`src/rtl/bs_ctrl.sv`:
```
// Frame controller that sequences the bitstream packer, LZ77 engine and adler32 unit.
// It keeps per-frame token and word counts, queues up to three requests and aborts stalled frames.
module bs_ctrl #(
    parameter int TOK_WD = 16,
    parameter int TO_MAX = 1023
) (
    input  logic              clk,
    input  logic              rst,
    input  logic              start_i,
    output logic              bs_start_o,
    output logic              lz_start_o,
    input  logic              lz_val_i,
    input  logic              lz_lst_i,
    input  logic              adler32_done_i,
    input  logic              bs_val_i,
    input  logic              bs_done_i,
    output logic              busy_o,
    output logic              done_o,
    output logic              err_o,
    output logic [TOK_WD-1:0] tok_cnt_o,
    output logic [TOK_WD-1:0] word_cnt_o,
    output logic [1:0]        pend_o
);
    localparam int              WD_W    = $clog2(TO_MAX + 1);
    localparam logic [WD_W-1:0] WD_LAST = WD_W'(TO_MAX - 1);

    typedef enum logic [2:0] {
        IDLE,
        ARM,
        RUN,
        WAIT_ADL,
        WAIT_DONE
    } state_t;

    state_t            state_q, state_d;
    logic [1:0]        armCnt_q, armCnt_d;
    logic [WD_W-1:0]   wdog_q, wdog_d;
    logic              adlerSeen_q, adlerSeen_d;
    logic [TOK_WD-1:0] tokCnt_q, tokCnt_d;
    logic [TOK_WD-1:0] wordCnt_q, wordCnt_d;
    logic [1:0]        pend_q, pend_d;
    logic              bsStart_q, bsStart_d;
    logic              lzStart_q, lzStart_d;
    logic              done_q, done_d;
    logic              err_q, err_d;
    logic              wdActive, activity, timeout, popReq, pushReq;

    assign busy_o   = (state_q != IDLE);
    assign wdActive = (state_q == RUN) || (state_q == WAIT_ADL) || (state_q == WAIT_DONE);
    assign activity = lz_val_i || adler32_done_i || bs_val_i;
    assign timeout  = wdActive && !activity && (wdog_q == WD_LAST);
    assign popReq   = (state_q == IDLE) && (pend_q != 2'd0);
    assign pushReq  = start_i && (busy_o || (pend_q != 2'd0));

    always_comb begin
        state_d     = state_q;
        armCnt_d    = armCnt_q;
        wdog_d      = wdog_q;
        adlerSeen_d = adlerSeen_q;
        tokCnt_d    = tokCnt_q;
        wordCnt_d   = wordCnt_q;
        pend_d      = pend_q;
        bsStart_d   = 1'b0;
        lzStart_d   = 1'b0;
        done_d      = 1'b0;
        err_d       = 1'b0;

        if ((state_q != IDLE) && bs_val_i && (wordCnt_q != '1)) begin
            wordCnt_d = wordCnt_q + 1'b1;
        end
        if (wdActive) begin
            wdog_d = activity ? '0 : wdog_q + 1'b1;
        end

        unique case (state_q)
            IDLE: begin
                if (start_i || (pend_q != 2'd0)) begin
                    state_d     = ARM;
                    armCnt_d    = '0;
                    tokCnt_d    = '0;
                    wordCnt_d   = '0;
                    wdog_d      = '0;
                    adlerSeen_d = 1'b0;
                    bsStart_d   = 1'b1;
                end
            end
            ARM: begin
                // The packer needs two header cycles before the LZ77 engine may emit tokens.
                if (lz_val_i) begin
                    err_d = 1'b1;
                end
                if (adler32_done_i) begin
                    adlerSeen_d = 1'b1;
                end
                if (armCnt_q == 2'd1) begin
                    lzStart_d = 1'b1;
                end
                if (armCnt_q == 2'd2) begin
                    state_d = RUN;
                end else begin
                    armCnt_d = armCnt_q + 2'd1;
                end
            end
            RUN: begin
                if (adler32_done_i) begin
                    adlerSeen_d = 1'b1;
                end
                if (lz_val_i) begin
                    if (tokCnt_q != '1) begin
                        tokCnt_d = tokCnt_q + 1'b1;
                    end
                    if (lz_lst_i) begin
                        state_d = (adlerSeen_q || adler32_done_i) ? WAIT_DONE : WAIT_ADL;
                    end
                end
            end
            WAIT_ADL: begin
                if (lz_val_i) begin
                    err_d = 1'b1;
                end
                if (adler32_done_i) begin
                    state_d = WAIT_DONE;
                end
            end
            WAIT_DONE: begin
                if (lz_val_i) begin
                    err_d = 1'b1;
                end
                if (bs_done_i) begin
                    state_d = IDLE;
                    done_d  = 1'b1;
                end
            end
            default: begin
                state_d = IDLE;
            end
        endcase

        // A completing frame wins over a watchdog expiry in the same cycle.
        if (timeout && !((state_q == WAIT_DONE) && bs_done_i)) begin
            state_d = IDLE;
            err_d   = 1'b1;
        end

        if (pushReq && !popReq) begin
            if (pend_q == 2'd3) begin
                err_d = 1'b1;
            end else begin
                pend_d = pend_q + 2'd1;
            end
        end else if (popReq && !pushReq) begin
            pend_d = pend_q - 2'd1;
        end
    end

    always_ff @(posedge clk or posedge rst) begin
        if (rst) begin
            state_q     <= IDLE;
            armCnt_q    <= '0;
            wdog_q      <= '0;
            adlerSeen_q <= 1'b0;
            tokCnt_q    <= '0;
            wordCnt_q   <= '0;
            pend_q      <= '0;
            bsStart_q   <= 1'b0;
            lzStart_q   <= 1'b0;
            done_q      <= 1'b0;
            err_q       <= 1'b0;
        end else begin
            state_q     <= state_d;
            armCnt_q    <= armCnt_d;
            wdog_q      <= wdog_d;
            adlerSeen_q <= adlerSeen_d;
            tokCnt_q    <= tokCnt_d;
            wordCnt_q   <= wordCnt_d;
            pend_q      <= pend_d;
            bsStart_q   <= bsStart_d;
            lzStart_q   <= lzStart_d;
            done_q      <= done_d;
            err_q       <= err_d;
        end
    end

    assign bs_start_o = bsStart_q;
    assign lz_start_o = lzStart_q;
    assign done_o     = done_q;
    assign err_o      = err_q;
    assign tok_cnt_o  = tokCnt_q;
    assign word_cnt_o = wordCnt_q;
    assign pend_o     = pend_q;
endmodule

```
`config.mk`:
```
export PLATFORM = asap7
export DESIGN_NAME = bs_ctrl
export DESIGN_NICKNAME = d
export VERILOG_FILES = /design/src/rtl/bs_ctrl.sv
export SDC_FILE = /design/constraint.sdc
export NUM_CORES = 1
export LEC_CHECK = 0
export BUFFER_PORTS_ARGS = -buffer_cell BUFx2_ASAP7_75t_R
export CAP_MARGIN = 20
export CORE_UTILIZATION = 55
export CORNER = BC
export CTS_CLUSTER_DIAMETER = 15
export DETAILED_ROUTE_END_ITERATION = 8
export GPL_TIMING_DRIVEN = 0
export PLACE_DENSITY = 0.74
export SYNTH_ARGS = -nofsm -noshare
export SYNTH_HDL_FRONTEND = slang
export SYNTH_SLANG_ARGS = --single-unit
```
`constraint.sdc`:
```
# times in ps, capacitances in fF
create_clock -name clk -period 570 [get_ports clk]
set_input_delay 114 -clock clk [delete_from_list [all_inputs] [get_ports clk]]
set_output_delay 114 -clock clk [all_outputs]
set_load 5 [all_outputs]
```
`asap7_excerpts/config.mk`:
```
# Excerpt of asap7/config.mk
# The design's config.mk overrides what is set with ?=.
export DONT_USE_CELLS          = *x1p*_ASAP7* *xp*_ASAP7*
export DONT_USE_CELLS          += SDF* ICG*
export MIN_ROUTING_LAYER       ?= M2
export MIN_CLK_ROUTING_LAYER   ?= M4
export MAX_ROUTING_LAYER       ?= M7
```
`asap7_excerpts/tech.lef`:
```
# Excerpt of asap7/lef/asap7_tech_1x_201209.lef
LAYER M1
  TYPE ROUTING ;
  DIRECTION VERTICAL ;
  PITCH 0.036 ;
  WIDTH 0.018 ;
END M1
LAYER M2
  TYPE ROUTING ;
  DIRECTION HORIZONTAL ;
  WIDTH 0.018 ;
  PITCH 0.045 0.036 ;
END M2
LAYER M3
  TYPE ROUTING ;
  DIRECTION VERTICAL ;
  PITCH 0.036 ;
  WIDTH 0.018 ;
END M3
LAYER M4
  TYPE ROUTING ;
  DIRECTION HORIZONTAL ;
  PITCH 0.048 ;
  WIDTH 0.024 ;
END M4
LAYER M5
  TYPE ROUTING ;
  DIRECTION VERTICAL ;
  PITCH 0.048 ;
  WIDTH 0.024 ;
END M5
LAYER M6
  TYPE ROUTING ;
  DIRECTION HORIZONTAL ;
  PITCH 0.064 ;
  WIDTH 0.032 ;
END M6
LAYER M7
  TYPE ROUTING ;
  DIRECTION VERTICAL ;
  PITCH 0.064 ;
  WIDTH 0.032 ;
  TYPE ROUTING ;
  DIRECTION VERTICAL ;
END M7
# Excerpt of asap7/lef/asap7sc7p5t_28_R_1x_220121a.lef
SITE asap7sc7p5t
  CLASS CORE ;
  SIZE 0.054 BY 0.270 ;
END asap7sc7p5t
```
`asap7_excerpts/setRC.tcl`:
```
# Excerpt of asap7/setRC.tcl
# Resistance in kohm and capacitance in fF, per um of wire. Final timing uses extracted values instead.
set_layer_rc -layer M2 -resistance 4.62311E-02 -capacitance 1.84542E-01
set_layer_rc -layer M3 -resistance 3.63251E-02 -capacitance 1.53955E-01
set_layer_rc -layer M4 -resistance 2.03083E-02 -capacitance 1.89434E-01
set_layer_rc -layer M5 -resistance 1.93005E-02 -capacitance 1.71593E-01
set_layer_rc -layer M6 -resistance 1.18619E-02 -capacitance 1.76146E-01
set_layer_rc -layer M7 -resistance 1.25311E-02 -capacitance 1.47030E-01
set_wire_rc -signal -resistance 3.23151E-02 -capacitance 1.73323E-01
set_wire_rc -clock -resistance 5.13971E-02 -capacitance 1.44549E-01
```
`asap7_excerpts/cells.lib`:
```
/* Excerpt of the cell library that the flow read, with its values unchanged. It holds, for a
   selection of cell families, the type with the most total area after synthesis. It also covers
   part of the worst setup path after layout. Delay tables are given for some arcs of that path. All
   files have the units and conditions of the first. Everything else is left out. */
/* asap7/lib/NLDM/asap7sc7p5t_AO_RVT_FF_nldm_211120.lib.gz */
library (asap7sc7p5t_AO_RVT_FF_nldm_211120) {
  delay_model : table_lookup;
  capacitive_load_unit (1,ff);
  leakage_power_unit : "1pW";
  time_unit : "1ps";
  voltage_unit : "1V";
  nom_temperature : 0;
  nom_voltage : 0.77;
  operating_conditions (PVT_0P77V_0C) {
    process : 1;
    temperature : 0;
    voltage : 0.77;
  }
  cell (AO21x1_ASAP7_75t_R) {
    area : 0.08748;
    leakage_power () {
      value : 82.0151;
    }
    pin (Y) {
      direction : output;
      function : "(A1 * A2) + (B)";
    }
    pin (A1) {
      direction : input;
      capacitance : 0.620008;
    }
    pin (A2) {
      direction : input;
      capacitance : 0.634173;
    }
    pin (B) {
      direction : input;
      capacitance : 0.634463;
    }
  }
}
/* asap7/lib/NLDM/asap7sc7p5t_INVBUF_RVT_FF_nldm_220122.lib.gz */
library (asap7sc7p5t_INVBUF_RVT_FF_nldm_211120) {
  lu_table_template (delay_template_7x7_x1) {
    variable_1 : input_net_transition;
    variable_2 : total_output_net_capacitance;
  }
  cell (BUFx2_ASAP7_75t_R) {
    area : 0.0729;
    pin (Y) {
      direction : output;
      function : "A";
      timing () {
        related_pin : "A";
        timing_sense : positive_unate;
        timing_type : combinational;
        cell_fall (delay_template_7x7_x1) {
          index_1 ("5, 10, 20, 40, 80, 160, 320");
          index_2 ("1.44, 2.88, 5.76, 11.52, 23.04, 46.08, 92.16");
          values ( \
            "13.3951, 15.6055, 19.421, 26.363, 39.8217, 66.6058, 120.096", \
            "15.033, 17.2451, 21.0313, 27.9712, 41.4448, 68.2199, 121.71", \
            "18.1586, 20.3794, 24.1683, 31.066, 44.5322, 71.325, 124.821", \
            "22.9131, 25.2633, 29.1814, 36.1697, 49.6531, 76.4239, 129.922", \
            "29.5341, 32.0679, 36.0939, 43.2757, 56.7233, 83.4518, 136.725", \
            "38.7051, 41.5085, 45.8997, 53.2235, 66.7106, 93.3994, 146.873", \
            "51.8613, 55.0698, 59.9474, 67.7138, 81.4166, 108.192, 161.789" \
          );
        }
      }
    }
    pin (A) {
      direction : input;
      capacitance : 0.577042;
    }
  }
  cell (INVx1_ASAP7_75t_R) {
    area : 0.04374;
    leakage_power () {
      value : 32.6162;
    }
    pin (Y) {
      direction : output;
      function : "!A";
    }
    pin (A) {
      direction : input;
      capacitance : 0.683716;
    }
  }
  cell (INVx8_ASAP7_75t_R) {
    area : 0.1458;
    pin (Y) {
      direction : output;
      function : "!A";
      timing () {
        related_pin : "A";
        timing_sense : negative_unate;
        timing_type : combinational;
        cell_fall (delay_template_7x7_x1) {
          index_1 ("5, 10, 20, 40, 80, 160, 320");
          index_2 ("5.76, 11.52, 23.04, 46.08, 92.16, 184.32, 368.64");
          values ( \
            "4.8366, 6.60901, 10.0944, 17.0118, 30.8468, 58.4511, 113.725", \
            "6.00234, 8.15963, 11.6302, 18.565, 32.3696, 59.9552, 115.215", \
            "7.46872, 10.2705, 14.617, 21.7422, 35.5869, 63.1421, 118.314", \
            "9.21473, 13.0636, 18.8687, 27.6651, 41.8459, 69.6262, 124.826", \
            "11.3809, 16.4368, 24.1004, 35.7921, 53.5807, 82.2473, 137.566", \
            "13.6528, 20.3483, 30.635, 45.8845, 69.8465, 105.861, 163.251", \
            "15.2067, 24.2794, 37.967, 58.9775, 90.5901, 137.762, 209.505" \
          );
        }
      }
    }
    pin (A) {
      direction : input;
      capacitance : 5.12139;
    }
  }
}
/* asap7/lib/NLDM/asap7sc7p5t_SIMPLE_RVT_FF_nldm_211120.lib.gz */
library (asap7sc7p5t_SIMPLE_RVT_FF_nldm_250407) {
  lu_table_template (delay_template_7x7) {
    variable_1 : input_net_transition;
    variable_2 : total_output_net_capacitance;
  }
  cell (AND3x1_ASAP7_75t_R) {
    area : 0.08748;
    pin (Y) {
      direction : output;
      function : "(A * B * C)";
      timing () {
        related_pin : "B";
        timing_sense : positive_unate;
        timing_type : combinational;
        cell_rise (delay_template_7x7) {
          index_1 ("5, 10, 20, 40, 80, 160, 320");
          index_2 ("0.72, 1.44, 2.88, 5.76, 11.52, 23.04, 46.08");
          values ( \
            "16.7725, 19.377, 23.8259, 31.8249, 47.072, 77.2787, 137.556", \
            "17.7186, 20.3156, 24.7689, 32.771, 48.0234, 78.2219, 138.515", \
            "19.5793, 22.1907, 26.653, 34.652, 49.9277, 80.1295, 140.418", \
            "22.2795, 24.9614, 29.5257, 37.6974, 53.023, 83.2383, 143.532", \
            "26.2325, 28.9676, 33.5729, 41.7565, 57.2065, 87.5833, 147.897", \
            "31.7725, 34.6854, 39.4779, 47.7063, 63.1082, 93.4879, 153.993", \
            "39.2848, 42.629, 47.7858, 56.3258, 71.9671, 102.407, 162.912" \
          );
        }
      }
    }
    pin (A) {
      direction : input;
      capacitance : 0.653322;
    }
    pin (B) {
      direction : input;
      capacitance : 0.612447;
    }
    pin (C) {
      direction : input;
      capacitance : 0.645417;
    }
  }
}
/* asap7/lib/NLDM/asap7sc7p5t_SEQ_RVT_FF_nldm_220123.lib */
library (asap7sc7p5t_SEQ_RVT_FF_nldm_220123) {
  cell (DFFASRHQNx1_ASAP7_75t_R) {
    area : 0.37908;
    leakage_power () {
      value : 190.671;
    }
    pin (QN) {
      direction : output;
      function : "IQN";
    }
    pin (CLK) {
      direction : input;
      capacitance : 0.503152;
    }
    pin (D) {
      direction : input;
      capacitance : 0.623429;
    }
    pin (RESETN) {
      direction : input;
      capacitance : 0.802909;
    }
    pin (SETN) {
      direction : input;
      capacitance : 1.16446;
    }
    ff (IQN,IQNN) {
      clear : "!SETN";
      clocked_on : "CLK";
      next_state : "!D";
      preset : "!RESETN";
    }
  }
}
```
* Word level (Yosys, flattened, before mapping)
Cells that the tools add are included.
Widths: inputs -> output; s select.
** Word-level totals
- Word-level logic and storage cells :: 114
- Register bits :: 54
- Bits of input ports :: 8
- Output and inout port bits :: 39
** Operators by class
- Add/sub/neg operators :: 6
- Equal/unequal tests :: 22
- Multiplexer cells :: 40
- Reductions and logical operators :: 35
** Operator list (number)
- $mux 16 :: 6
- $mux 10 :: 4
- $add 16x1->16 const B :: 2
- $ne 16x16->1 const B :: 2
- $pmux 16 s2 :: 1
- $mux 3 :: 8
- $pmux 3 s5 :: 1
- $mux 1 :: 13
- $ne 3x2->1 const B :: 4
- $add 10x1->10 const B :: 1
- $eq 10x10->1 const B :: 1
- $logic_and 1x1->1 :: 10
- $mux 2 :: 5
- $reduce_bool 2->1 :: 5
- $logic_or 1x1->1 :: 7
- $eq 3x2->1 const B :: 2
- $ne 2x1->1 const B :: 3
- $ne 2x2->1 const B :: 3
- $reduce_and 3->1 :: 2
- $reduce_and 6->1 :: 1
- $add 2x1->2 const B :: 2
- $eq 2x2->1 const B :: 2
- $logic_not 1->1 :: 4
- $pmux 2 s2 :: 1
- 13 further kinds :: 13

* Depth between registers and ports, before layout
- Depth in word-level cells :: 9
- Mapped depth :: 8
- Depth with buffers taken out :: 6

* Worst setup path after synthesis
Ideal clock, no wire load.
- Path type :: input port to flip-flop
- From :: input port bs_val_i
- To :: register wdog_q[5]
- Path slack :: 328.0 ps
- Path buffers :: 1
- Arrival time :: 227.4 ps
- Cell stages on the path :: 6
- Library setup time :: 14.7 ps
- Data required time :: 555.3 ps
- Cells stage by stage :: INVx1 -> AND3x1 -> OA21x2 -> BUFx2 -> AND4x1 -> OA21x2
** On the way
- Cells in the longest elaborated chain, start to end :: 5
** RTL lines
- from (decl) :: line 15 : input logic bs_val_i,
- $logic_or 1x1->1 (*) :: line 50 : assign activity = lz_val_i || adler32_done_i || bs_val_i;
- $mux 10 (*) :: line 72 : wdog_d = activity ? '0 : wdog_q + 1'b1;
- $mux 10 (*) :: line 71 : if (wdActive) begin
- $mux 10 :: line 77 : if (start_i || (pend_q != 2'd0)) begin
- $mux 10 (*) :: line 75 : unique case (state_q)
- named net wdog_d[5] :: line 37 : logic [WD_W-1:0] wdog_q, wdog_d;
- to (signal assigned) :: line 172 : wdog_q <= wdog_d;
- to (decl) :: line 37
Mark *: on every way through the listed nets, which the timed path passes. The rest lies on a longest branch.
A chain may end at the register's enable or synchronous reset.

* Worst setup path after layout
- From :: register state_q[1]
- To :: output port busy_o
** On the way
- Cells in the longest elaborated chain, start to end :: 1
** RTL lines
- from (decl) :: line 35 : state_t state_q, state_d;
- from (signal assigned) :: line 170 : state_q <= state_d;
- $reduce_bool 3->1 :: line 48 : assign busy_o = (state_q != IDLE);
- to (decl) :: line 17 : output logic busy_o,
Every way passes these cells.

* Use of the excerpt's cells after synthesis
** Cells by type
- DFFASRHQNx1 :: number 54, area 20.470 um2
- INVx1 :: number 61, area 2.668 um2
- AO21x1 :: number 24, area 2.100 um2
- AND3x1 :: number 23, area 2.012 um2
- BUFx2 :: number 4, area 0.292 um2
- INVx8 :: number 1, area 0.146 um2
- other types (34) :: number 192, area 21.010 um2
- total :: number 359, area 48.697 um2

* Worst setup path after layout, arc by arc
Extracted parasitics: loads include the wires, and delays are computed at the effective capacitance, not at the whole load.
** Start of the path
- Path type :: flip-flop to output port
- Clock arrival at the launching flip-flop :: 43.2 ps
** Arcs
- DFFASRHQNx1 :: timing arc CLK -> QN, edge in and out rise -> rise, wire delay to the input 0.0 ps, input slew 37.2 ps, output load 5.59 fF, cell delay 62.8 ps, output arrival 105.9 ps
- AND3x1 :: timing arc B -> Y, edge in and out rise -> rise, wire delay to the input 0.7 ps, input slew 43.9 ps, output load 1.55 fF, cell delay 25.6 ps, output arrival 132.3 ps
- BUFx6f :: timing arc A -> Y, edge in and out rise -> rise, wire delay to the input 0.2 ps, input slew 14.6 ps, output load 11.41 fF, cell delay 17.9 ps, output arrival 150.4 ps
- INVx8 :: timing arc A -> Y, edge in and out rise -> fall, wire delay to the input 1.6 ps, input slew 16.3 ps, output load 7.59 fF, cell delay 7.4 ps, output arrival 159.3 ps
- BUFx2 :: timing arc A -> Y, edge in and out fall -> fall, wire delay to the input 1.0 ps, input slew 10.3 ps, output load 5.18 fF, cell delay 20.0 ps, output arrival 180.3 ps
** End of the path
- Arrival time :: 181.0 ps
- Data required time :: 456.0 ps
- Path slack :: 275.0 ps

==> flow_summary.json <==
{
  "detail-route-antenna-nets": 0,
  "slew_viol_final": 0,
  "min_path_cells": 1,
  "grt_use_total_pct": 8.83,
  "maxSlewHeadroom_pct": 56.1,
  "cts_htree_levels": 2,
  "drive_gt1_share_pct": 31.0,
  "avgViaCountPerCell": 6.70,
  "cts_buffer_depth": 2,
  "grt_max_degree": 22,
  "reg2reg_to": "tok_cnt_o[6]",
  "crit_path_max_fanout": 9,
  "min_to": "word_cnt_o[15]",
  "hold_buffers": 0,
  "cp.required_ps": 456,
  "period_share_pct": 51.8,
  "synth_cells": 359,
  "ys.flop_type": "DFFASRHQNx1",
  "crit_slowest_cell": "DFFASRHQNx1",
  "hp-start": "word_cnt_o[15]",
  "fp.coreArea_um2": 85.8,
  "rr_startpoint": "state_q[1]",
  "overflow": 0,
  "endpoint_kind": "output pin",
  "status": "finished, final reports clean",
  "place.gp.congestion": 0.540,
  "start_util_pct": 56.8,
  "routed_wl_um": 950,
  "worst_pin_slew_ps": 140,
  "finalHoldViolations": 0,
  "path_cells": "AND3x1 -> BUFx6f -> INVx8 -> BUFx2",
  "dp_hpwl_um": 725,
  "setup_ws_ps": 275,
  "synth_top_area_share_pct": 42.0,
  "start_kind": "register",
  "p_per_area_nw_per_um2": 8940,
  "ctsResizeCount": 0,
  "drt_iter0_markers": 83,
  "drc": 0,
  "fin_skew_ps": 4.93,
  "firstDrtPassIters": 3,
  "grt_pass1_wl_um": 1550,
  "peakVddDrop_mv": 2.86,
  "async_flop_share_pct": 100,
  "crit_arrival_ps": 181,
  "die_area_um2": 130,
  "yosys_warnings": 1,
  "numCtsBuffers": 5,
  "yosys.area.top_type": "DFFASRHQNx1",
  "yosys_register_bits": 54,
  "rsz0062_at_grt": "no",
  "crit_type": "register to output pin",
  "yosys-top-cells-area": "DFFASRHQNx1, INVx1, AO21x1, AND3x1, XNOR2x2",
  "wl_per_cell_um": 1.77,
  "die_y_um": 11.4,
  "cts_setup_buffers": 0,
  "r2r_slack_ps": 336,
  "tns_ps": 0,
  "max-cap-violations": 0,
  "syn_area_um2": 48.7,
  "nets": 475,
  "cts_tree": "built",
  "n_antenna_cell": 0,
  "leakagePower_uw": 0.0301,
  "grt_pass1_vias": 3285,
  "slowest_delay_ps": 63,
  "clk_latency_ps": 44,
  "synth.distinct_cells": 40,
  "ff2ff_path_depth": 8,
  "syn_area_per_cell_um2": 0.136,
  "min_period_ps": 295,
  "core.rowCount": 34,
  "portBuffers": 46,
  "area_growth_pct": 18.1,
  "holdCritPathClass": "register to register",
  "p_total_uw": 514,
  "synth_seq_area_share_pct": 42.0,
  "num_vias": 3589,
  "fmax_mhz": 3390,
  "cts.sinks": 54,
  "setup_viol": 0,
  "path_clk_slew_ps": 37,
  "dpl.cell_count": 528,
  "holdWs_ps": 45.8,
  "clockRootBuffer": "BUFx2",
  "stdcell_count": 536,
  "dp_slack_ps": 295,
  "ioPinCount": 47,
  "dieWidth_um": 11.4
}
worst max-delay path by stage:
stage	cells past startpoint	endpoint	from	slack (ps)
2_1_floorplan	6	wdog_q[5]	bs_val_i	328
3_3_place_gp	7	wdog_q[5]	bs_val_i	297
3_5_place_dp	7	wdog_q[5]	bs_val_i	295
4_1_cts	4	busy_o	state_q[1]	275
5_1_grt	4	busy_o	state_q[1]	270
6_report	4	busy_o	state_q[1]	275
layout make-up:
cell class / instances / area (um^2)
Buffer: 12 / 1.37
Clock buffer: 6 / 0.539
Clock inverter: 2 / 0.146
Fill cell: 484 / 28.3
Inverter: 63 / 2.87
Multi-Input combinational cell: 229 / 23.9
Sequential cell: 54 / 20.5
Tap cell: 68 / 1.98
Tie cell: 54 / 2.36
Timing Repair Buffer: 48 / 3.82
power breakdown:
| part | total (uW) | internal [uW] | switching [uW] |
|---|---|---|---|
| Clock | 69.3 | 22.2 | 47.1 |
| Sequential | 141 | 122 | 18.7 |
| Combinational | 304 | 129 | 175 |
through the flow:
step	cell area (um^2)	utilization, %
final	57.5	67.1
after global routing	57.5	67.1
after CTS	57.5	67.1
after detailed placement	56.8	66.3
after global placement	56.4	65.7
after floorplan	51.0	-
critical path, delay by kind of cell (launching register included):
family,cells,cell delay (ps)
buffers and inverters,3,45
AND/OR/NAND/NOR,1,26
flip-flops,1,63
layer usage:
layer  wire length [um]  vias to the layer above  track usage, %  part of all wire [%]
M1                    -                     1386               -                     -
M2                  378                     2002            21.2                    40
M3                  473                      164            17.7                    50
M4                   65                       37            1.83                   6.8
M5                   32                        0            2.43                   3.4
M6                    0                        0               0                     0
M7                    0                        -               0                     0
cell usage after synthesis, drive strengths merged, types with 3 or more instances:
cell       instances
INV               63
DFFASRHQN         54
AO21              25
AND3              23
AND2              22
OR3               19
NAND2             16
NOR2              14
OA21              14
OR4               14
BUF               12
AND4              11
AOI21             11
XNOR2             11
OAI21             10
OR2                8
OR5                6
AO32               4
OA211              4
OAI22              4
AO221              3
NOR3               3
cells in the final DEF (no fill, tap or decap), types with 3 or more instances in the layout:
cell type,instances
INVx1,61
DFFASRHQNx1,54
OR5x1,6
AOI21x1,11
BUFx6f,6
OR3x1,15
OR2x2,8
AO221x1,3
AND2x2,20
AND4x2,7
AND4x1,4
OR4x1,13
NOR3x1,3
OA211x2,4
NAND2x1,15
NOR2x1,14
AO21x1,24
TIEHIx1,54
OAI22x1,4
AO32x1,4
AND3x1,23
OAI21x1,10
XNOR2x2,11
OA21x2,14
BUFx2,55
logic make-up (layout without fill, tap and decap cells):
group / after synthesis / count (layout) / share of synthesized area, %
AOI/OAI and AO/OA: 78 / 78 / 17.6
xor gates and xnor gates: 11 / 11 / 3.62
buffers and inverters: 75 / 131 / 8.71
DFF: 54 / 54 / 42.0
other: 1 / 54 / 0.0898
and+or+nand+nor: 140 / 140 / 28.0
sequential cells by signal (all words and copies together), names as in the netlist:
register and cells:
wdog_q 10, adlerSeen_q 1, bs_start_o 1, err_o 1, armCnt_q 2, lz_start_o 1, state_q 3, pend_o 2
word_cnt_o 16, done_o 1, tok_cnt_o 16
(Power assumes the default switching activity.)
